==> config.mk <==
export PLATFORM = asap7
export DESIGN_NAME = axi_lite_master
export DESIGN_NICKNAME = d
export VERILOG_FILES = /design/src/rtl/axi_lite_master.sv
export SDC_FILE = /design/constraint.sdc
export NUM_CORES = 1
export LEC_CHECK = 0
export BUFFER_PORTS_ARGS = -buffer_cell BUFx2_ASAP7_75t_R
export CORE_MARGIN = 1.2
export CORE_UTILIZATION = 46
export CORNER = TC
export DETAILED_ROUTE_END_ITERATION = 10
export HOLD_SLACK_MARGIN = 15.0
export PLACE_DENSITY_LB_ADDON = 0.2
export SETUP_SLACK_MARGIN = 20.0
export SLEW_MARGIN = 20
export SYNTH_ARGS = -nofsm -noshare
export SYNTH_HDL_FRONTEND = slang
export SYNTH_SLANG_ARGS = --single-unit
==> constraint.sdc <==
# times in ps, capacitances in fF
create_clock -name clk -period 266 [get_ports clk]
set_input_delay 26.6 -clock clk [delete_from_list [all_inputs] [get_ports clk]]
set_output_delay 26.6 -clock clk [all_outputs]
set_load 1 [all_outputs]
==> src/rtl/axi_lite_master.sv <==
// Single-outstanding AXI-Lite initiator: turns a cmd/rsp handshake interface
// into one AXI-Lite read or write transaction at a time.
module axi_lite_master #(
    parameter int ADDR_WIDTH = 4,
    parameter int DATA_WIDTH = 32
) (
    input  logic                  clk,
    input  logic                  reset,
    input  logic                  cmd_valid,
    output logic                  cmd_ready,
    input  logic                  cmd_write,
    input  logic [ADDR_WIDTH-1:0] cmd_addr,
    input  logic [DATA_WIDTH-1:0] cmd_wdata,
    output logic                  rsp_valid,
    input  logic                  rsp_ready,
    output logic                  rsp_write,
    output logic [DATA_WIDTH-1:0] rsp_rdata,
    output logic [1:0]            rsp_resp,
    output logic [ADDR_WIDTH-1:0] AWADDR,
    output logic                  AWVALID,
    input  logic                  AWREADY,
    output logic [DATA_WIDTH-1:0] WDATA,
    output logic                  WVALID,
    input  logic                  WREADY,
    input  logic [1:0]            BRESP,
    input  logic                  BVALID,
    output logic                  BREADY,
    output logic [ADDR_WIDTH-1:0] ARADDR,
    output logic                  ARVALID,
    input  logic                  ARREADY,
    input  logic [DATA_WIDTH-1:0] RDATA,
    input  logic [1:0]            RRESP,
    input  logic                  RVALID,
    output logic                  RREADY
);

    typedef enum logic [2:0] {
        S_IDLE    = 3'd0,
        S_WR_REQ  = 3'd1,
        S_WR_RESP = 3'd2,
        S_RD_REQ  = 3'd3,
        S_RD_RESP = 3'd4,
        S_RSP     = 3'd5
    } state_t;

    state_t                r_state, w_state;
    logic                  r_cmd_ready, w_cmd_ready;
    logic [ADDR_WIDTH-1:0] r_addr, w_addr;
    logic [DATA_WIDTH-1:0] r_wdata, w_wdata;
    logic                  r_awvalid, w_awvalid;
    logic                  r_wvalid, w_wvalid;
    logic                  r_bready, w_bready;
    logic                  r_arvalid, w_arvalid;
    logic                  r_rready, w_rready;
    logic                  r_aw_done, w_aw_done;
    logic                  r_w_done, w_w_done;
    logic                  r_rsp_valid, w_rsp_valid;
    logic                  r_rsp_write, w_rsp_write;
    logic [DATA_WIDTH-1:0] r_rsp_rdata, w_rsp_rdata;
    logic [1:0]            r_rsp_resp, w_rsp_resp;
    logic                  w_aw_hs, w_w_hs;

    assign w_aw_hs = r_awvalid & AWREADY;
    assign w_w_hs  = r_wvalid & WREADY;

    // State register and every registered output
    always_ff @(posedge clk or posedge reset) begin
        if (reset) begin
            r_state     <= S_IDLE;
            r_cmd_ready <= 1'b0;
            r_addr      <= {ADDR_WIDTH{1'b0}};
            r_wdata     <= {DATA_WIDTH{1'b0}};
            r_awvalid   <= 1'b0;
            r_wvalid    <= 1'b0;
            r_bready    <= 1'b0;
            r_arvalid   <= 1'b0;
            r_rready    <= 1'b0;
            r_aw_done   <= 1'b0;
            r_w_done    <= 1'b0;
            r_rsp_valid <= 1'b0;
            r_rsp_write <= 1'b0;
            r_rsp_rdata <= {DATA_WIDTH{1'b0}};
            r_rsp_resp  <= 2'b00;
        end else begin
            r_state     <= w_state;
            r_cmd_ready <= w_cmd_ready;
            r_addr      <= w_addr;
            r_wdata     <= w_wdata;
            r_awvalid   <= w_awvalid;
            r_wvalid    <= w_wvalid;
            r_bready    <= w_bready;
            r_arvalid   <= w_arvalid;
            r_rready    <= w_rready;
            r_aw_done   <= w_aw_done;
            r_w_done    <= w_w_done;
            r_rsp_valid <= w_rsp_valid;
            r_rsp_write <= w_rsp_write;
            r_rsp_rdata <= w_rsp_rdata;
            r_rsp_resp  <= w_rsp_resp;
        end
    end

    // Next-state and next-output decode
    always_comb begin
        w_state     = r_state;
        w_cmd_ready = r_cmd_ready;
        w_addr      = r_addr;
        w_wdata     = r_wdata;
        w_awvalid   = r_awvalid;
        w_wvalid    = r_wvalid;
        w_bready    = r_bready;
        w_arvalid   = r_arvalid;
        w_rready    = r_rready;
        w_aw_done   = r_aw_done;
        w_w_done    = r_w_done;
        w_rsp_valid = r_rsp_valid;
        w_rsp_write = r_rsp_write;
        w_rsp_rdata = r_rsp_rdata;
        w_rsp_resp  = r_rsp_resp;

        case (r_state)
            S_IDLE: begin
                if (cmd_valid && r_cmd_ready) begin
                    w_addr      = cmd_addr;
                    w_wdata     = cmd_wdata;
                    w_cmd_ready = 1'b0;
                    if (cmd_write) begin
                        w_awvalid = 1'b1;
                        w_wvalid  = 1'b1;
                        w_aw_done = 1'b0;
                        w_w_done  = 1'b0;
                        w_state   = S_WR_REQ;
                    end else begin
                        w_arvalid = 1'b1;
                        w_state   = S_RD_REQ;
                    end
                end else begin
                    // Also raises cmd_ready on the first cycle after reset
                    w_cmd_ready = 1'b1;
                end
            end

            S_WR_REQ: begin
                w_aw_done = r_aw_done | w_aw_hs;
                w_w_done  = r_w_done | w_w_hs;
                if (w_aw_hs) begin
                    w_awvalid = 1'b0;
                end else begin
                    w_awvalid = r_awvalid;
                end
                if (w_w_hs) begin
                    w_wvalid = 1'b0;
                end else begin
                    w_wvalid = r_wvalid;
                end
                if (w_aw_done && w_w_done) begin
                    w_bready = 1'b1;
                    w_state  = S_WR_RESP;
                end else begin
                    w_bready = 1'b0;
                end
            end

            S_WR_RESP: begin
                if (BVALID && r_bready) begin
                    w_rsp_resp  = BRESP;
                    w_rsp_rdata = {DATA_WIDTH{1'b0}};
                    w_rsp_write = 1'b1;
                    w_bready    = 1'b0;
                    w_rsp_valid = 1'b1;
                    w_state     = S_RSP;
                end else begin
                    w_bready = 1'b1;
                end
            end

            S_RD_REQ: begin
                if (r_arvalid && ARREADY) begin
                    w_arvalid = 1'b0;
                    w_rready  = 1'b1;
                    w_state   = S_RD_RESP;
                end else begin
                    w_arvalid = 1'b1;
                end
            end

            S_RD_RESP: begin
                if (RVALID && r_rready) begin
                    w_rsp_rdata = RDATA;
                    w_rsp_resp  = RRESP;
                    w_rready    = 1'b0;
                    w_rsp_write = 1'b0;
                    w_rsp_valid = 1'b1;
                    w_state     = S_RSP;
                end else begin
                    w_rready = 1'b1;
                end
            end

            S_RSP: begin
                if (r_rsp_valid && rsp_ready) begin
                    w_rsp_valid = 1'b0;
                    w_cmd_ready = 1'b1;
                    w_state     = S_IDLE;
                end else begin
                    w_rsp_valid = 1'b1;
                end
            end

            default: begin
                // Illegal encoding: drop all handshakes and fall back to idle
                w_state     = S_IDLE;
                w_cmd_ready = 1'b0;
                w_awvalid   = 1'b0;
                w_wvalid    = 1'b0;
                w_bready    = 1'b0;
                w_arvalid   = 1'b0;
                w_rready    = 1'b0;
                w_rsp_valid = 1'b0;
            end
        endcase
    end

    assign cmd_ready = r_cmd_ready;
    assign rsp_valid = r_rsp_valid;
    assign rsp_write = r_rsp_write;
    assign rsp_rdata = r_rsp_rdata;
    assign rsp_resp  = r_rsp_resp;
    assign AWADDR    = r_addr;
    assign AWVALID   = r_awvalid;
    assign WDATA     = r_wdata;
    assign WVALID    = r_wvalid;
    assign BREADY    = r_bready;
    assign ARADDR    = r_addr;
    assign ARVALID   = r_arvalid;
    assign RREADY    = r_rready;

endmodule

# After elaboration in Yosys (flattened, before gate mapping)
# Cells that the tools add are included.
# word_totals
register_bits	83
latch_bits	0
ramBits	0
romBits	0
in_bits	82
out_inout_bits	82
elab_cells	107
memories	0
# classes
add_sub_neg	0
n_mul	0
div	0
order_cmp	0
eq_ne	15
shift	0
muxes	43
bitwise_logic	9
reduce_logical	25
# op_table
cell	count
$mux W32	2
$pmux W32 S2	1
$ne A2 B2 Y1 const B	10
$reduce_or A4 Y1	5
$mux W1	19
$mux W3	6
$pmux W1 S3	6
$pmux W3 S6	1
$reduce_and A3 Y1	4
$reduce_and A4 Y1	2
$eq A3 B2 Y1 const B	2
$eq A3 B3 Y1 const B	2
$logic_and A1 B1 Y1	6
$mux W2	3
$pmux W1 S2	3
$reduce_and A2 Y1	3
$reduce_and A6 Y1	1
$not A1 Y1	5
$pmux W1 S4	1
$pmux W2 S2	1
$reduce_bool A2 Y1	2
$eq A3 B1 Y1 const B	1
$logic_not A3 Y1	1
$reduce_or A3 Y1	1
other kinds (2)	4

# Logic depth before layout (Yosys ltp)
# Gate-level depths: netlist (run 1).
# logic_depth
ltp_word	5
depth_mapped	8

# Least setup slack after synthesis (run 1)
# No wires, ideal clock.
# synth_path
path_type	register -> register
from	register r_state[1]
to	register r_state[0]
arrival_ps	274.4
slack_ps	-32.6
stages_incl_launch_ff	7
synth_period_minus_slack_ps	298.6
path_cell_list	DFFASRHQNx1 -> INVx1 -> OA211x2 -> AO21x1 -> OR5x1 -> OR3x1 -> OAI21x1
# synth_via
elab_chain_len	3
elab_cells_between_ends	14
cone_classes	eq/ne (11); mux (1); reduce/logical (2)
# synth_lines
element	line_no	text
from (decl)	46	state_t r_state, w_state;
from (signal assigned)	85	r_state <= w_state;
$eq A3 B3 Y1 (tied with other cells)	121	case (r_state)
$ne A2 B2 Y1 (no source line)	--	
$reduce_and A6 Y1 (no source line)	--	
# Parallel ways exist; a longest one is shown, timed or not.
# A chain may end at the register's enable or synchronous reset.

# Worst setup path after layout (run 1)
# layout_path
from	register r_state[0]
to	register r_rsp_rdata[31], in the netlist rsp_rdata[31]
# layout_via
elab_chain_len	3
elab_cells_between_ends	7
cone_classes	eq/ne (4); mux (1); reduce/logical (2)
# layout_lines
element	line_no	text
$eq A3 B3 Y1 / $eq A3 B2 Y1 (equally long branches)	121	
$ne A2 B2 Y1 (no source line) / $reduce_bool A2 Y1 (equally long branches)	--	
$reduce_and A3 Y1 (no source line)	--	
to (signal assigned)	82	r_rsp_rdata <= {DATA_WIDTH{1'b0}};
to (signal assigned)	98	r_rsp_rdata <= w_rsp_rdata;
to (decl)	59	logic [DATA_WIDTH-1:0] r_rsp_rdata, w_rsp_rdata;
# Parallel ways exist; a longest one is shown, timed or not.

==> impl_results.html, run 1 <==
<table>
<tr><th>Metric</th><th>Value</th></tr>
<tr><th colspan="2">Placement</th></tr>
<tr><td>Routability Congestion</td><td>0.560</td></tr>
<tr><td>Placed Cells incl. Taps</td><td>699</td></tr>
<tr><td>Dpl hpwl</td><td>986 µm</td></tr>
<tr><td>Area after DPL</td><td>74.8 µm²</td></tr>
<tr><td>Number of buffers added on ports</td><td>163</td></tr>
<tr><td>Setup WS pre-CTS</td><td>-29.7 ps</td></tr>
<tr><th colspan="2">GRT</th></tr>
<tr><td>Vias in the first global route</td><td>5171</td></tr>
<tr><td>GRT overflow</td><td>0</td></tr>
<tr><td>GRT Total Usage</td><td>10.9%</td></tr>
<tr><td>Maximum number of pins on one net before global-route repair</td><td>84</td></tr>
<tr><td>Wire length of the first global-routing pass</td><td>2520 µm</td></tr>
<tr><th colspan="2">Timing</th></tr>
<tr><td>Unrepaired setup endpoints after global routing</td><td>yes</td></tr>
<tr><td>Slew of the pin with the lowest slew margin</td><td>151 ps</td></tr>
<tr><td>Clock skew after layout</td><td>4.17 ps</td></tr>
<tr><td>Finish-stage setup viols</td><td>73</td></tr>
<tr><td>Count of endpoints failing hold in the final timing report</td><td>0</td></tr>
<tr><td>Max frequency</td><td>3.45 GHz</td></tr>
<tr><td>Clock period minus worst slack</td><td>290 ps</td></tr>
<tr><td>Fraction of the cycle the final worst path needs</td><td>109%</td></tr>
<tr><td>Relative slew slack</td><td>52.9%</td></tr>
<tr><td>Slew Viols, Final</td><td>0</td></tr>
<tr><td>Worst-case setup margin in the final layout</td><td>-23.7 ps</td></tr>
<tr><th colspan="2">Clock network</th></tr>
<tr><td>Number of clock sinks seen by CTS</td><td>83</td></tr>
<tr><td>Number of H-tree levels</td><td>3</td></tr>
<tr><td>TritonCTS clock tree</td><td>built</td></tr>
<tr><td>Root Buffer</td><td>BUFx4_ASAP7_75t_R</td></tr>
<tr><td>Number of buffers between clock root and the deepest sink</td><td>2</td></tr>
<tr><td>Clock transition at path regs</td><td>25 ps</td></tr>
<tr><td>Worst skew pair latency</td><td>64 ps</td></tr>
<tr><td>Number of buffers created by CTS</td><td>9</td></tr>
<tr><th colspan="2">Die</th></tr>
<tr><td>Number of I/O pins</td><td>164</td></tr>
<tr><td>Core footprint</td><td>119 µm²</td></tr>
<tr><td>Effective utilization at floorplan</td><td>47.3%</td></tr>
<tr><td>Total number of placement rows</td><td>40</td></tr>
<tr><td>Die Width</td><td>13.5 µm</td></tr>
<tr><td>DIE HEIGHT</td><td>13.5 µm</td></tr>
<tr><td>Die outline area</td><td>181 µm²</td></tr>
<tr><th colspan="2">Route</th></tr>
<tr><td>Number of DRC violations after detailed routing</td><td>0</td></tr>
<tr><td>Detailed Route Iter0 Violations</td><td>83</td></tr>
<tr><td>Vias after detailed routing</td><td>5716</td></tr>
<tr><td>M3 routed wirelength</td><td>929 µm</td></tr>
<tr><td>WL/cell</td><td>1.93 µm</td></tr>
<tr><td>Total M4 wirelength after detailed routing</td><td>202 µm</td></tr>
<tr><td>Wire length the detailed router placed on M2</td><td>567 µm</td></tr>
<tr><td>Length of the first detailed-routing pass in iterations</td><td>3</td></tr>
<tr><td>Wirelength, routed</td><td>1830 µm</td></tr>
<tr><td>Antenna Nets Post-Route</td><td>0</td></tr>
<tr><td>Vias per cell</td><td>6.03</td></tr>
<tr><th colspan="2">Synthesis</th></tr>
<tr><td>Top cell types by occurrence after synthesis</td><td>88 x INVx1_ASAP7_75t_R, 83 x DFFASRHQNx1_ASAP7_75t_R, 49 x OA21x2_ASAP7_75t_R, 44 x NAND2x1_ASAP7_75t_R, 28 x AO22x2_ASAP7_75t_R</td></tr>
<tr><td>Adder-cell share of the synthesized area</td><td>0%</td></tr>
<tr><td>Post-synthesis share of cell area spent on and, or, nand and nor gates</td><td>11.1%</td></tr>
<tr><td>Combinational family with the most area after synthesis</td><td>compound AO/OA/AOI/OAI gates</td></tr>
<tr><td>Largest cells by area after synthesis</td><td>DFFASRHQNx1_ASAP7_75t_R 56%, OA21x2_ASAP7_75t_R 8.9%, AO22x2_ASAP7_75t_R 7.3%</td></tr>
<tr><td>Post-synth design cell area</td><td>56.3 µm²</td></tr>
<tr><td>Cell taking the most area after synthesis</td><td>DFFASRHQNx1_ASAP7_75t_R</td></tr>
<tr><td>Share of synthesized registers carrying an async set or reset</td><td>100%</td></tr>
<tr><td>Cell count after synthesis</td><td>370</td></tr>
<tr><td>Count leader, synth</td><td>INVx1_ASAP7_75t_R</td></tr>
<tr><td>Post-synthesis sequential element count</td><td>83</td></tr>
<tr><td>Sequential element share of the synthesized area</td><td>55.9%</td></tr>
<tr><td>Post-synthesis share of cell area spent on xor and xnor gates</td><td>0.570%</td></tr>
<tr><td>Post-synth top area share</td><td>55.9%</td></tr>
<tr><td>Total number of yosys warnings</td><td>1</td></tr>
<tr><td>Flip-flop cell with the highest count after synthesis</td><td>DFFASRHQNx1_ASAP7_75t_R</td></tr>
<tr><td>Count of distinct cell types in the synthesized netlist</td><td>29</td></tr>
<tr><td>Post-synthesis area per instance</td><td>0.152 µm²</td></tr>
<tr><td>Synthesized-area fraction occupied by ao, oa, aoi and oai cells</td><td>21.7%</td></tr>
<tr><th colspan="2">Run status</th></tr>
<tr><td>Failing checks</td><td>setup timing</td></tr>
<tr><td>Outcome</td><td>complete, but fails checks</td></tr>
<tr><th colspan="2">Pwr</th></tr>
<tr><td>Static leakage</td><td>82.4 nW</td></tr>
<tr><td>Max rail drop VDD</td><td>0.0140 V</td></tr>
<tr><td>Ratio of total power to cell area</td><td>21100 nW/µm²</td></tr>
<tr><th colspan="2">Layout</th></tr>
<tr><td>Antenna cell count</td><td>0</td></tr>
<tr><td>Final Instance Count excl. Fillers</td><td>948</td></tr>
<tr><td>Layout Nets</td><td>945</td></tr>
<tr><td>Non-Filler Cell Area, Final</td><td>99.1 µm²</td></tr>
<tr><td>Area growth from synthesis to layout</td><td>76.0%</td></tr>
<tr><td>Layout cell share with drive strength beyond 1</td><td>66.7%</td></tr>
<tr><th colspan="2">Worst setup path</th></tr>
<tr><td>Launching element type of the critical path</td><td>flop</td></tr>
<tr><td>Classification of the worst setup path</td><td>flop to flop</td></tr>
<tr><td>Chain of cells forming the critical path</td><td>AND2x4 -&gt; OA211x2 -&gt; AO21x2 -&gt; OR3x2 -&gt; BUFx6f -&gt; AO22x2</td></tr>
<tr><td>CP max FO</td><td>6</td></tr>
<tr><td>Setup crit end kind</td><td>flop</td></tr>
<tr><td>Delay of the slowest cell on the worst path</td><td>75 ps</td></tr>
<tr><td>Data required time of the critical path</td><td>325 ps</td></tr>
<tr><td>R2r worst-path depth</td><td>6</td></tr>
<tr><td>Crit-path slowest cell</td><td>DFFASRHQNx1_ASAP7_75t_R</td></tr>
<tr><td>Worst EP arrival</td><td>349 ps</td></tr>
<tr><th colspan="2">Job</th></tr>
<tr><td>Max Cap Violations</td><td>0</td></tr>
<tr><th colspan="2">Worst hold path</th></tr>
<tr><td>Min-Delay Path Class</td><td>input pin to async pin</td></tr>
</table>
[per-stage QoR]
step                      hold slack, ps  TNS (ps)  util [%]  power (mW)
after floorplan                     29.5      -478         -        1.32
after global placement              48.7      -627      62.9        1.52
after global routing                14.7     -1432      83.3        2.16
after detailed placement            48.6      -714      62.9        1.54
after CTS                           10.7      -909      79.4        2.03
final                               13.6     -1064      83.3        2.09
[worst paths after layout]
kind / startpoint / end / slack, ps
setup / recovery: r_state[0] / rsp_rdata[31] / -24
hold / removal: reset / rsp_rdata[30] / 14
setup reg to reg: r_state[0] / rsp_rdata[31] / -24
hold reg to reg: rsp_write / rsp_write / 55
max in group asynchronous: reset / WDATA[5] / 203
min in group clk: cmd_wdata[28] / WDATA[28] / 18
[layer usage]
metal | global-route usage, % | vias to the layer above | part of all wire [%]
M7 | 0 | - | 0
M6 | 0 | 0 | 0
M5 | 4.98 | 2 | 7.1
M4 | 2.79 | 130 | 11
M3 | 21.9 | 492 | 51
M2 | 23.6 | 3020 | 31
M1 | - | 2072 | -
[cells in the final DEF, fill, tap and decap left out, drive strengths merged, types with 3 or more instances in the layout]
cell         n
DFFASRHQN   83
TIEHI       83
NOR2         5
BUF        435
NAND2       44
OA21        49
OR3          8
OR2          6
OAI21        6
INV         91
AO21         5
AND3         3
AO22        32
OA211        5
[registers in the layout, summed over array words and instances, names as in the netlist, 2 cells and up]
register and cells:
WDATA 32, rsp_resp 2, ARADDR 4, r_state 3, rsp_rdata 32
[critical path, delay by kind of cell, from the launching register on]
family	cells	cell delay [ps]
DFF	1	75
and+or+nand+nor	2	80
AOI/OAI and AO/OA	3	98
buffers and inverters	1	29
[logic make-up (layout without fill, tap and decap cells)]
| family | Yosys count | count (layout) |
|---|---|---|
| other | 1 | 83 |
| and+or+nand+nor | 70 | 72 |
| DFF | 83 | 83 |
| buffers and inverters | 112 | 526 |
| xor gates and xnor gates | 2 | 2 |
| AOI/OAI and AO/OA | 102 | 102 |
[what timing repair did]
action | CTS | global route
hold buffers | 149 | 53
endpoints found under the hold margin | 159 | 53
gates cloned | 15 | 0
setup buffers | 12 | 4
pin swaps | 17 | 20
gates resized for setup | 85 | 6
endpoints found under the setup margin | 76 | 78
[cell type report]
| cell class | instances | area [µm²] |
|---|---|---|
| fill | 459 | 19.9 |
| inverter | 89 | 3.99 |
| tie | 83 | 3.63 |
| multi-input combinational | 176 | 21.6 |
| timing repair buffer | 421 | 34.1 |
| sequential | 83 | 31.5 |
| tap | 80 | 2.33 |
| clock buffer | 14 | 1.75 |
| clock inverter | 2 | 0.175 |
[report_power, final]
| group | internal (mW) | switching (mW) |
|---|---|---|
| logic | 0.679 | 0.499 |
| clock network | 0.125 | 0.128 |
| registers | 0.543 | 0.119 |
Note: power is estimated with default switching activity, not from simulation.
==> run 2: changes to the inputs <==
Settings changed: CELL_PAD_IN_SITES_DETAIL_PLACEMENT set to 1, CELL_PAD_IN_SITES_GLOBAL_PLACEMENT set to 1, CORE_UTILIZATION 46 to 36.
==> run 2 against run 1 <==
  * Hold slack gained 3.9 ps
  * The flow still finishes with violations (setup timing)
  * Setup slack gained 5.0 ps
  * Global-route usage is 0.80 points lower
  * Total power decreased by 3.5%
==> impl_results.html, run 2 (synthesis results as in run 1) <==
<table>
<tr><th>Metric</th><th>Value</th></tr>
<tr><th colspan="2">Run status</th></tr>
<tr><td>Outcome</td><td>complete, but fails checks</td></tr>
<tr><td>Failing checks</td><td>setup timing</td></tr>
<tr><th colspan="2">Worst setup path</th></tr>
<tr><td>Launching element type of the critical path</td><td>flop</td></tr>
<tr><td>CP max FO</td><td>14</td></tr>
<tr><td>Setup crit end kind</td><td>flop</td></tr>
<tr><td>Worst EP arrival</td><td>344 ps</td></tr>
<tr><td>Chain of cells forming the critical path</td><td>AND2x4 -&gt; OA211x2 -&gt; AO21x1 -&gt; OR3x2 -&gt; BUFx6f -&gt; AO22x1</td></tr>
<tr><td>Crit-path slowest cell</td><td>DFFASRHQNx1_ASAP7_75t_R</td></tr>
<tr><td>Critical path buffers and inverters</td><td>1</td></tr>
<tr><td>Worst path top cell family by delay</td><td>compound AO/OA/AOI/OAI gates</td></tr>
<tr><td>Classification of the worst setup path</td><td>flop to flop</td></tr>
<tr><td>Data required time of the critical path</td><td>325 ps</td></tr>
<tr><td>Delay of the slowest cell on the worst path</td><td>74 ps</td></tr>
<tr><th colspan="2">Clock network</th></tr>
<tr><td>Root Buffer</td><td>BUFx4_ASAP7_75t_R</td></tr>
<tr><td>Number of buffers between clock root and the deepest sink</td><td>2</td></tr>
<tr><td>Worst skew pair latency</td><td>64 ps</td></tr>
<tr><td>TritonCTS clock tree</td><td>built</td></tr>
<tr><td>Clock transition at path regs</td><td>27 ps</td></tr>
<tr><td>Number of H-tree levels</td><td>3</td></tr>
<tr><td>Number of buffers created by CTS</td><td>9</td></tr>
<tr><td>Number of clock sinks seen by CTS</td><td>83</td></tr>
<tr><th colspan="2">Route</th></tr>
<tr><td>Detailed Route Iter0 Violations</td><td>68</td></tr>
<tr><td>Vias per cell</td><td>5.89</td></tr>
<tr><td>Vias after detailed routing</td><td>5665</td></tr>
<tr><td>Number of DRC violations after detailed routing</td><td>0</td></tr>
<tr><td>Wirelength, routed</td><td>2100 µm</td></tr>
<tr><td>Antenna Nets Post-Route</td><td>0</td></tr>
<tr><td>WL/cell</td><td>2.19 µm</td></tr>
<tr><td>Length of the first detailed-routing pass in iterations</td><td>4</td></tr>
<tr><th colspan="2">Timing</th></tr>
<tr><td>Finish-stage setup viols</td><td>73</td></tr>
<tr><td>Count of endpoints failing hold in the final timing report</td><td>0</td></tr>
<tr><td>Worst-case setup margin in the final layout</td><td>-18.7 ps</td></tr>
<tr><td>Slew of the pin with the lowest slew margin</td><td>167 ps</td></tr>
<tr><td>Unrepaired setup endpoints after global routing</td><td>yes</td></tr>
<tr><td>Slew Viols, Final</td><td>0</td></tr>
<tr><td>Clock skew after layout</td><td>3.75 ps</td></tr>
<tr><td>Relative slew slack</td><td>47.7%</td></tr>
<tr><td>Tightest hold margin</td><td>17.6 ps</td></tr>
<tr><td>Max frequency</td><td>3.51 GHz</td></tr>
<tr><td>Clock period minus worst slack</td><td>285 ps</td></tr>
<tr><td>Fraction of the cycle the final worst path needs</td><td>107%</td></tr>
<tr><td>Total Neg Setup Slack</td><td>-897 ps</td></tr>
<tr><th colspan="2">Layout</th></tr>
<tr><td>Area growth from synthesis to layout</td><td>73.9%</td></tr>
<tr><td>Layout cell share with drive strength beyond 1</td><td>65.6%</td></tr>
<tr><td>Final Instance Count excl. Fillers</td><td>961</td></tr>
<tr><td>Layout Nets</td><td>948</td></tr>
<tr><td>Most frequent cells in the layout</td><td>380 x BUFx2_ASAP7_75t_R, 86 x INVx1_ASAP7_75t_R, 83 x DFFASRHQNx1_ASAP7_75t_R, 83 x TIEHIx1_ASAP7_75t_R, 49 x OA21x2_ASAP7_75t_R</td></tr>
<tr><td>Fin util</td><td>64.9%</td></tr>
<tr><td>Non-Filler Cell Area, Final</td><td>97.9 µm²</td></tr>
<tr><td>Most common cell after layout, fill and taps aside</td><td>BUFx2_ASAP7_75t_R</td></tr>
<tr><td>Antenna cell count</td><td>0</td></tr>
<tr><th colspan="2">Die</th></tr>
<tr><td>Effective utilization at floorplan</td><td>37.3%</td></tr>
<tr><td>Total number of placement rows</td><td>45</td></tr>
<tr><td>DIE HEIGHT</td><td>14.9 µm</td></tr>
<tr><td>Core footprint</td><td>151 µm²</td></tr>
<tr><td>Number of I/O pins</td><td>164</td></tr>
<tr><td>Die Width</td><td>14.9 µm</td></tr>
<tr><td>Die outline area</td><td>222 µm²</td></tr>
<tr><th colspan="2">Pwr</th></tr>
<tr><td>Max rail drop VDD</td><td>0.00496 V</td></tr>
<tr><td>Static leakage</td><td>78.5 nW</td></tr>
<tr><td>Power Total</td><td>2.02 mW</td></tr>
<tr><td>Ratio of total power to cell area</td><td>20600 nW/µm²</td></tr>
<tr><th colspan="2">GRT</th></tr>
<tr><td>Wire length of the first global-routing pass</td><td>2840 µm</td></tr>
<tr><td>GRT overflow</td><td>0</td></tr>
<tr><td>GRT Total Usage</td><td>10.1%</td></tr>
<tr><td>Vias in the first global route</td><td>5379</td></tr>
<tr><td>Maximum number of pins on one net before global-route repair</td><td>77</td></tr>
<tr><th colspan="2">Placement</th></tr>
<tr><td>Setup WS pre-CTS</td><td>-18.5 ps</td></tr>
<tr><td>Routability Congestion</td><td>0.545</td></tr>
<tr><td>Number of buffers added on ports</td><td>163</td></tr>
<tr><td>Placed Cells incl. Taps</td><td>718</td></tr>
<tr><td>Dpl hpwl</td><td>1100 µm</td></tr>
<tr><td>Area after DPL</td><td>76.0 µm²</td></tr>
<tr><th colspan="2">Worst hold path</th></tr>
<tr><td>Min-Delay Path Class</td><td>input pin to flop</td></tr>
<tr><th colspan="2">Job</th></tr>
<tr><td>Max Cap Violations</td><td>0</td></tr>
</table>
## run 2: cell count changes in the layout (fill, tap and decap cells not counted), sizes merged
cell  change
BUF       +5
INV       -1
OR3       -1
## run 2: worst paths after layout
kind / startpoint / end / slack [ps] / cells past startpoint
setup / recovery: r_state[0] / rsp_rdata[30] / -19 / 6
max in group asynchronous: reset / WDATA[5] / 171 / 6
hold / removal: cmd_wdata[2] / WDATA[2] / 18 / 4
hold reg to reg: r_w_done / r_w_done / 57 / 1
setup reg to reg: r_state[0] / rsp_rdata[30] / -19 / 6
min in group asynchronous: reset / r_aw_done / 33 / 6
## run 2: layout make-up
| class | instances | area, µm² |
|---|---|---|
| Multi-Input combinational cell | 175 | 20.9 |
| Fill cell | 1250 | 53.0 |
| Timing Repair Buffer | 425 | 33.6 |
| Tap cell | 90 | 2.62 |
| Clock buffer | 15 | 1.56 |
| Sequential cell | 83 | 31.5 |
| Inverter | 89 | 3.98 |
| Tie cell | 83 | 3.63 |
| Clock inverter | 1 | 0.0875 |
## run 2: layer usage
layer,GRT usage (%),up-vias,wire length (µm)
M6,0,0,0
M7,0,-,0
M2,19.8,3114,673
M3,22.4,348,1160
M5,3.57,0,123
M4,2.94,127,146
M1,-,2076,-
## run 2: worst reg2reg max path, stage by stage (launching register included)
cell and delay (ps):
DFFASRHQNx1_ASAP7_75t_R 74, AND2x4_ASAP7_75t_R 30, OA211x2_ASAP7_75t_R 36, AO21x1_ASAP7_75t_R 30, OR3x2_ASAP7_75t_R 49, BUFx6f_ASAP7_75t_R 31, AO22x1_ASAP7_75t_R 31
## run 2: timing repair
item / in CTS / in global routing
hold buffers: 150 / 63
endpoints found under the setup margin: 76 / 80
resized for setup: 27 / 36
hold endpoints to repair: 83 / 63
setup buffers: 2 / 4
cloned: 8 / 0
pin swaps: 7 / 8
## run 2: power by group
part	switching (mW)	total (mW)	leakage (nW)	internal, mW
sequential	0.117	0.661	14.4	0.544
combinational	0.494	1.13	62.2	0.638
clock	0.125	0.228	1.93	0.102
==> run 3: changes to the inputs <==
Settings changed: CORE_UTILIZATION 36 to 30.
==> run 3 against run 2 <==
  * Utilization down 12 points
  * Global-route usage down 2.1 points
  * Register-to-register slack about the same
  * Via count down 3.2%
  * Clock power up 4%
  * Combinational power down 5%
  * Critical endpoint is now rsp_rdata[18]
  * The run still ends with setup timing unresolved
  * Design area down 0.64%
  * Sequential power down 4.1%
==> impl_results.html, run 3 (synthesis results as in run 1) <==
<table>
<tr><th>Metric</th><th>Value</th></tr>
<tr><th colspan="2">Worst setup path</th></tr>
<tr><td>Data required time of the critical path</td><td>327 ps</td></tr>
<tr><td>Worst setup slack for register-to-register paths</td><td>-17 ps</td></tr>
<tr><td>Delay of the slowest cell on the worst path</td><td>73 ps</td></tr>
<tr><td>CP max FO</td><td>18</td></tr>
<tr><td>Crit-path slowest cell</td><td>DFFASRHQNx1_ASAP7_75t_R</td></tr>
<tr><td>Classification of the worst setup path</td><td>flop to flop</td></tr>
<tr><td>Worst EP arrival</td><td>345 ps</td></tr>
<tr><td>Launching element type of the critical path</td><td>flop</td></tr>
<tr><td>Capture point of the worst reg-to-reg path</td><td>rsp_rdata[18]</td></tr>
<tr><td>Startpoint of the worst register-to-register path</td><td>r_state[0]</td></tr>
<tr><td>Chain of cells forming the critical path</td><td>AND2x4 -&gt; OA211x2 -&gt; AO21x1 -&gt; OR3x2 -&gt; BUFx6f -&gt; AO22x2</td></tr>
<tr><td>Setup crit end kind</td><td>flop</td></tr>
<tr><td>R2r worst-path depth</td><td>6</td></tr>
<tr><th colspan="2">Run status</th></tr>
<tr><td>Outcome</td><td>complete, but fails checks</td></tr>
<tr><td>Failing checks</td><td>setup timing</td></tr>
<tr><th colspan="2">Timing</th></tr>
<tr><td>Slew Viols, Final</td><td>0</td></tr>
<tr><td>Total Neg Setup Slack</td><td>-881 ps</td></tr>
<tr><td>Finish-stage setup viols</td><td>73</td></tr>
<tr><td>Worst-case setup margin in the final layout</td><td>-17.4 ps</td></tr>
<tr><td>Clock skew after layout</td><td>3.84 ps</td></tr>
<tr><td>Clock period minus worst slack</td><td>283 ps</td></tr>
<tr><td>Count of endpoints failing hold in the final timing report</td><td>0</td></tr>
<tr><td>Fraction of the cycle the final worst path needs</td><td>107%</td></tr>
<tr><td>Slew of the pin with the lowest slew margin</td><td>180 ps</td></tr>
<tr><td>Unrepaired setup endpoints after global routing</td><td>yes</td></tr>
<tr><td>Max frequency</td><td>3.53 GHz</td></tr>
<tr><td>Relative slew slack</td><td>43.7%</td></tr>
<tr><th colspan="2">Clock network</th></tr>
<tr><td>Number of buffers created by CTS</td><td>9</td></tr>
<tr><td>Worst skew pair latency</td><td>64 ps</td></tr>
<tr><td>TritonCTS clock tree</td><td>built</td></tr>
<tr><td>Number of buffers between clock root and the deepest sink</td><td>2</td></tr>
<tr><td>Root Buffer</td><td>BUFx4_ASAP7_75t_R</td></tr>
<tr><td>Number of clock sinks seen by CTS</td><td>83</td></tr>
<tr><td>Clock transition at path regs</td><td>26 ps</td></tr>
<tr><td>Number of H-tree levels</td><td>3</td></tr>
<tr><th colspan="2">Route</th></tr>
<tr><td>WL/cell</td><td>1.92 µm</td></tr>
<tr><td>Number of DRC violations after detailed routing</td><td>0</td></tr>
<tr><td>Vias after detailed routing</td><td>5486</td></tr>
<tr><td>Length of the first detailed-routing pass in iterations</td><td>4</td></tr>
<tr><td>Wirelength, routed</td><td>1880 µm</td></tr>
<tr><td>Antenna Nets Post-Route</td><td>0</td></tr>
<tr><td>Detailed Route Iter0 Violations</td><td>81</td></tr>
<tr><td>Vias per cell</td><td>5.60</td></tr>
<tr><th colspan="2">GRT</th></tr>
<tr><td>Maximum number of pins on one net before global-route repair</td><td>54</td></tr>
<tr><td>Wire length of the first global-routing pass</td><td>2690 µm</td></tr>
<tr><td>GRT overflow</td><td>0</td></tr>
<tr><td>GRT Total Usage</td><td>8.00%</td></tr>
<tr><td>Vias in the first global route</td><td>5362</td></tr>
<tr><th colspan="2">Die</th></tr>
<tr><td>Total number of placement rows</td><td>50</td></tr>
<tr><td>Core footprint</td><td>184 µm²</td></tr>
<tr><td>Die outline area</td><td>259 µm²</td></tr>
<tr><td>DIE HEIGHT</td><td>16.1 µm</td></tr>
<tr><td>Effective utilization at floorplan</td><td>30.6%</td></tr>
<tr><td>Number of I/O pins</td><td>164</td></tr>
<tr><td>Die Width</td><td>16.1 µm</td></tr>
<tr><th colspan="2">Layout</th></tr>
<tr><td>Antenna cell count</td><td>0</td></tr>
<tr><td>Most common cell after layout, fill and taps aside</td><td>BUFx2_ASAP7_75t_R</td></tr>
<tr><td>Fillers</td><td>1360</td></tr>
<tr><td>Most frequent cells in the layout</td><td>381 x BUFx2_ASAP7_75t_R, 86 x INVx1_ASAP7_75t_R, 83 x DFFASRHQNx1_ASAP7_75t_R, 83 x TIEHIx1_ASAP7_75t_R, 49 x OA21x2_ASAP7_75t_R</td></tr>
<tr><td>Layout cell share with drive strength beyond 1</td><td>62.3%</td></tr>
<tr><td>Layout Nets</td><td>957</td></tr>
<tr><td>Area growth from synthesis to layout</td><td>72.8%</td></tr>
<tr><td>Non-Filler Cell Area, Final</td><td>97.2 µm²</td></tr>
<tr><th colspan="2">Worst hold path</th></tr>
<tr><td>Destination of the worst hold path</td><td>WDATA[26]</td></tr>
<tr><td>Start point of the worst hold path</td><td>cmd_wdata[26]</td></tr>
<tr><td>Min-Delay Path Class</td><td>input pin to flop</td></tr>
<tr><td>Cells on Worst Hold Path</td><td>4</td></tr>
<tr><th colspan="2">Pwr</th></tr>
<tr><td>Max rail drop VDD</td><td>0.00572 V</td></tr>
<tr><td>Static leakage</td><td>77.8 nW</td></tr>
<tr><td>Ratio of total power to cell area</td><td>20000 nW/µm²</td></tr>
<tr><th colspan="2">Placement</th></tr>
<tr><td>Area after DPL</td><td>76.0 µm²</td></tr>
<tr><td>Number of buffers added on ports</td><td>163</td></tr>
<tr><td>Routability Congestion</td><td>0.549</td></tr>
<tr><td>Dpl hpwl</td><td>1150 µm</td></tr>
<tr><th colspan="2">Job</th></tr>
<tr><td>Max Cap Violations</td><td>0</td></tr>
</table>
-- run 3: cell count changes in the layout (fill, tap and decap cells not counted), sizes merged --
| cell | delta |
|---|---|
| BUF | +7 |
| INV | +2 |
| CKINVDC | +1 |
| OR2 | -1 |
-- run 3: layout make-up --
class / count / area, µm² / share of cell area, %
tie cells: 83 / 3.63 / 3.73
clock buffers: 12 / 1.37 / 1.41
flip-flops and latches: 83 / 31.5 / 32.4
well taps: 100 / 2.92 / 3.00
repair buffers: 435 / 34.3 / 35.3
multi-input cells: 174 / 19.0 / 19.6
inverters: 89 / 3.98 / 4.09
clock inverters: 4 / 0.583 / 0.600
-- run 3: layer usage --
metal | track usage [%] | share of wire [%] | wire (µm)
M5 | 2.98 | 5.3 | 100
M2 | 15.9 | 35 | 665
M6 | 0 | 0 | 0
M7 | 0 | 0 | 0
M4 | 2.24 | 5.6 | 106
M3 | 17.6 | 54 | 1010
-- run 3: power by group --
part / internal, mW / switching, mW / leakage, nW
Clock: 0.101 / 0.136 / 2.14
Sequential: 0.543 / 0.0914 / 14.4
Combinational: 0.610 / 0.463 / 61.2
-- run 3: worst max-delay path by stage --
stage                    start             to
floorplan           r_state[0]     r_state[0]
global placement    r_state[0]     r_state[0]
detailed placement  r_state[0]     r_state[0]
CTS                 r_state[0]     r_state[0]
global route        r_state[0]  rsp_rdata[18]
finish              r_state[0]  rsp_rdata[18]
-- run 3: critical path: cells and delay by family (launching register included) --
family	cells	cell delay (ps)
simple gates	2	77
buf+inv	1	32
flops	1	73
compound gates	3	96
-- run 3: metrics by stage --
step                setup WS [ps]  instances  power [mW]  util (%)  hold WS [ps]
floorplan                   -21.6        452        1.32         -          29.5
global placement            -13.9        727        1.55      41.4          48.8
detailed placement          -23.8        727        1.57      41.4          48.4
CTS                         -14.9        913        1.91      50.1          7.24
global route                -25.2        980        2.02      52.9          14.5
finish                      -17.4        980        1.94      52.9          18.9
-- run 3: repair_timing --
action | in CTS | in global routing
endpoints found under the setup margin | 76 | 78
resized for setup | 25 | 5
setup buffers | 9 | 4
hold buffers | 153 | 63
endpoints found under the hold margin | 142 | 63
pin swaps | 8 | 2
cloned | 8 | 0
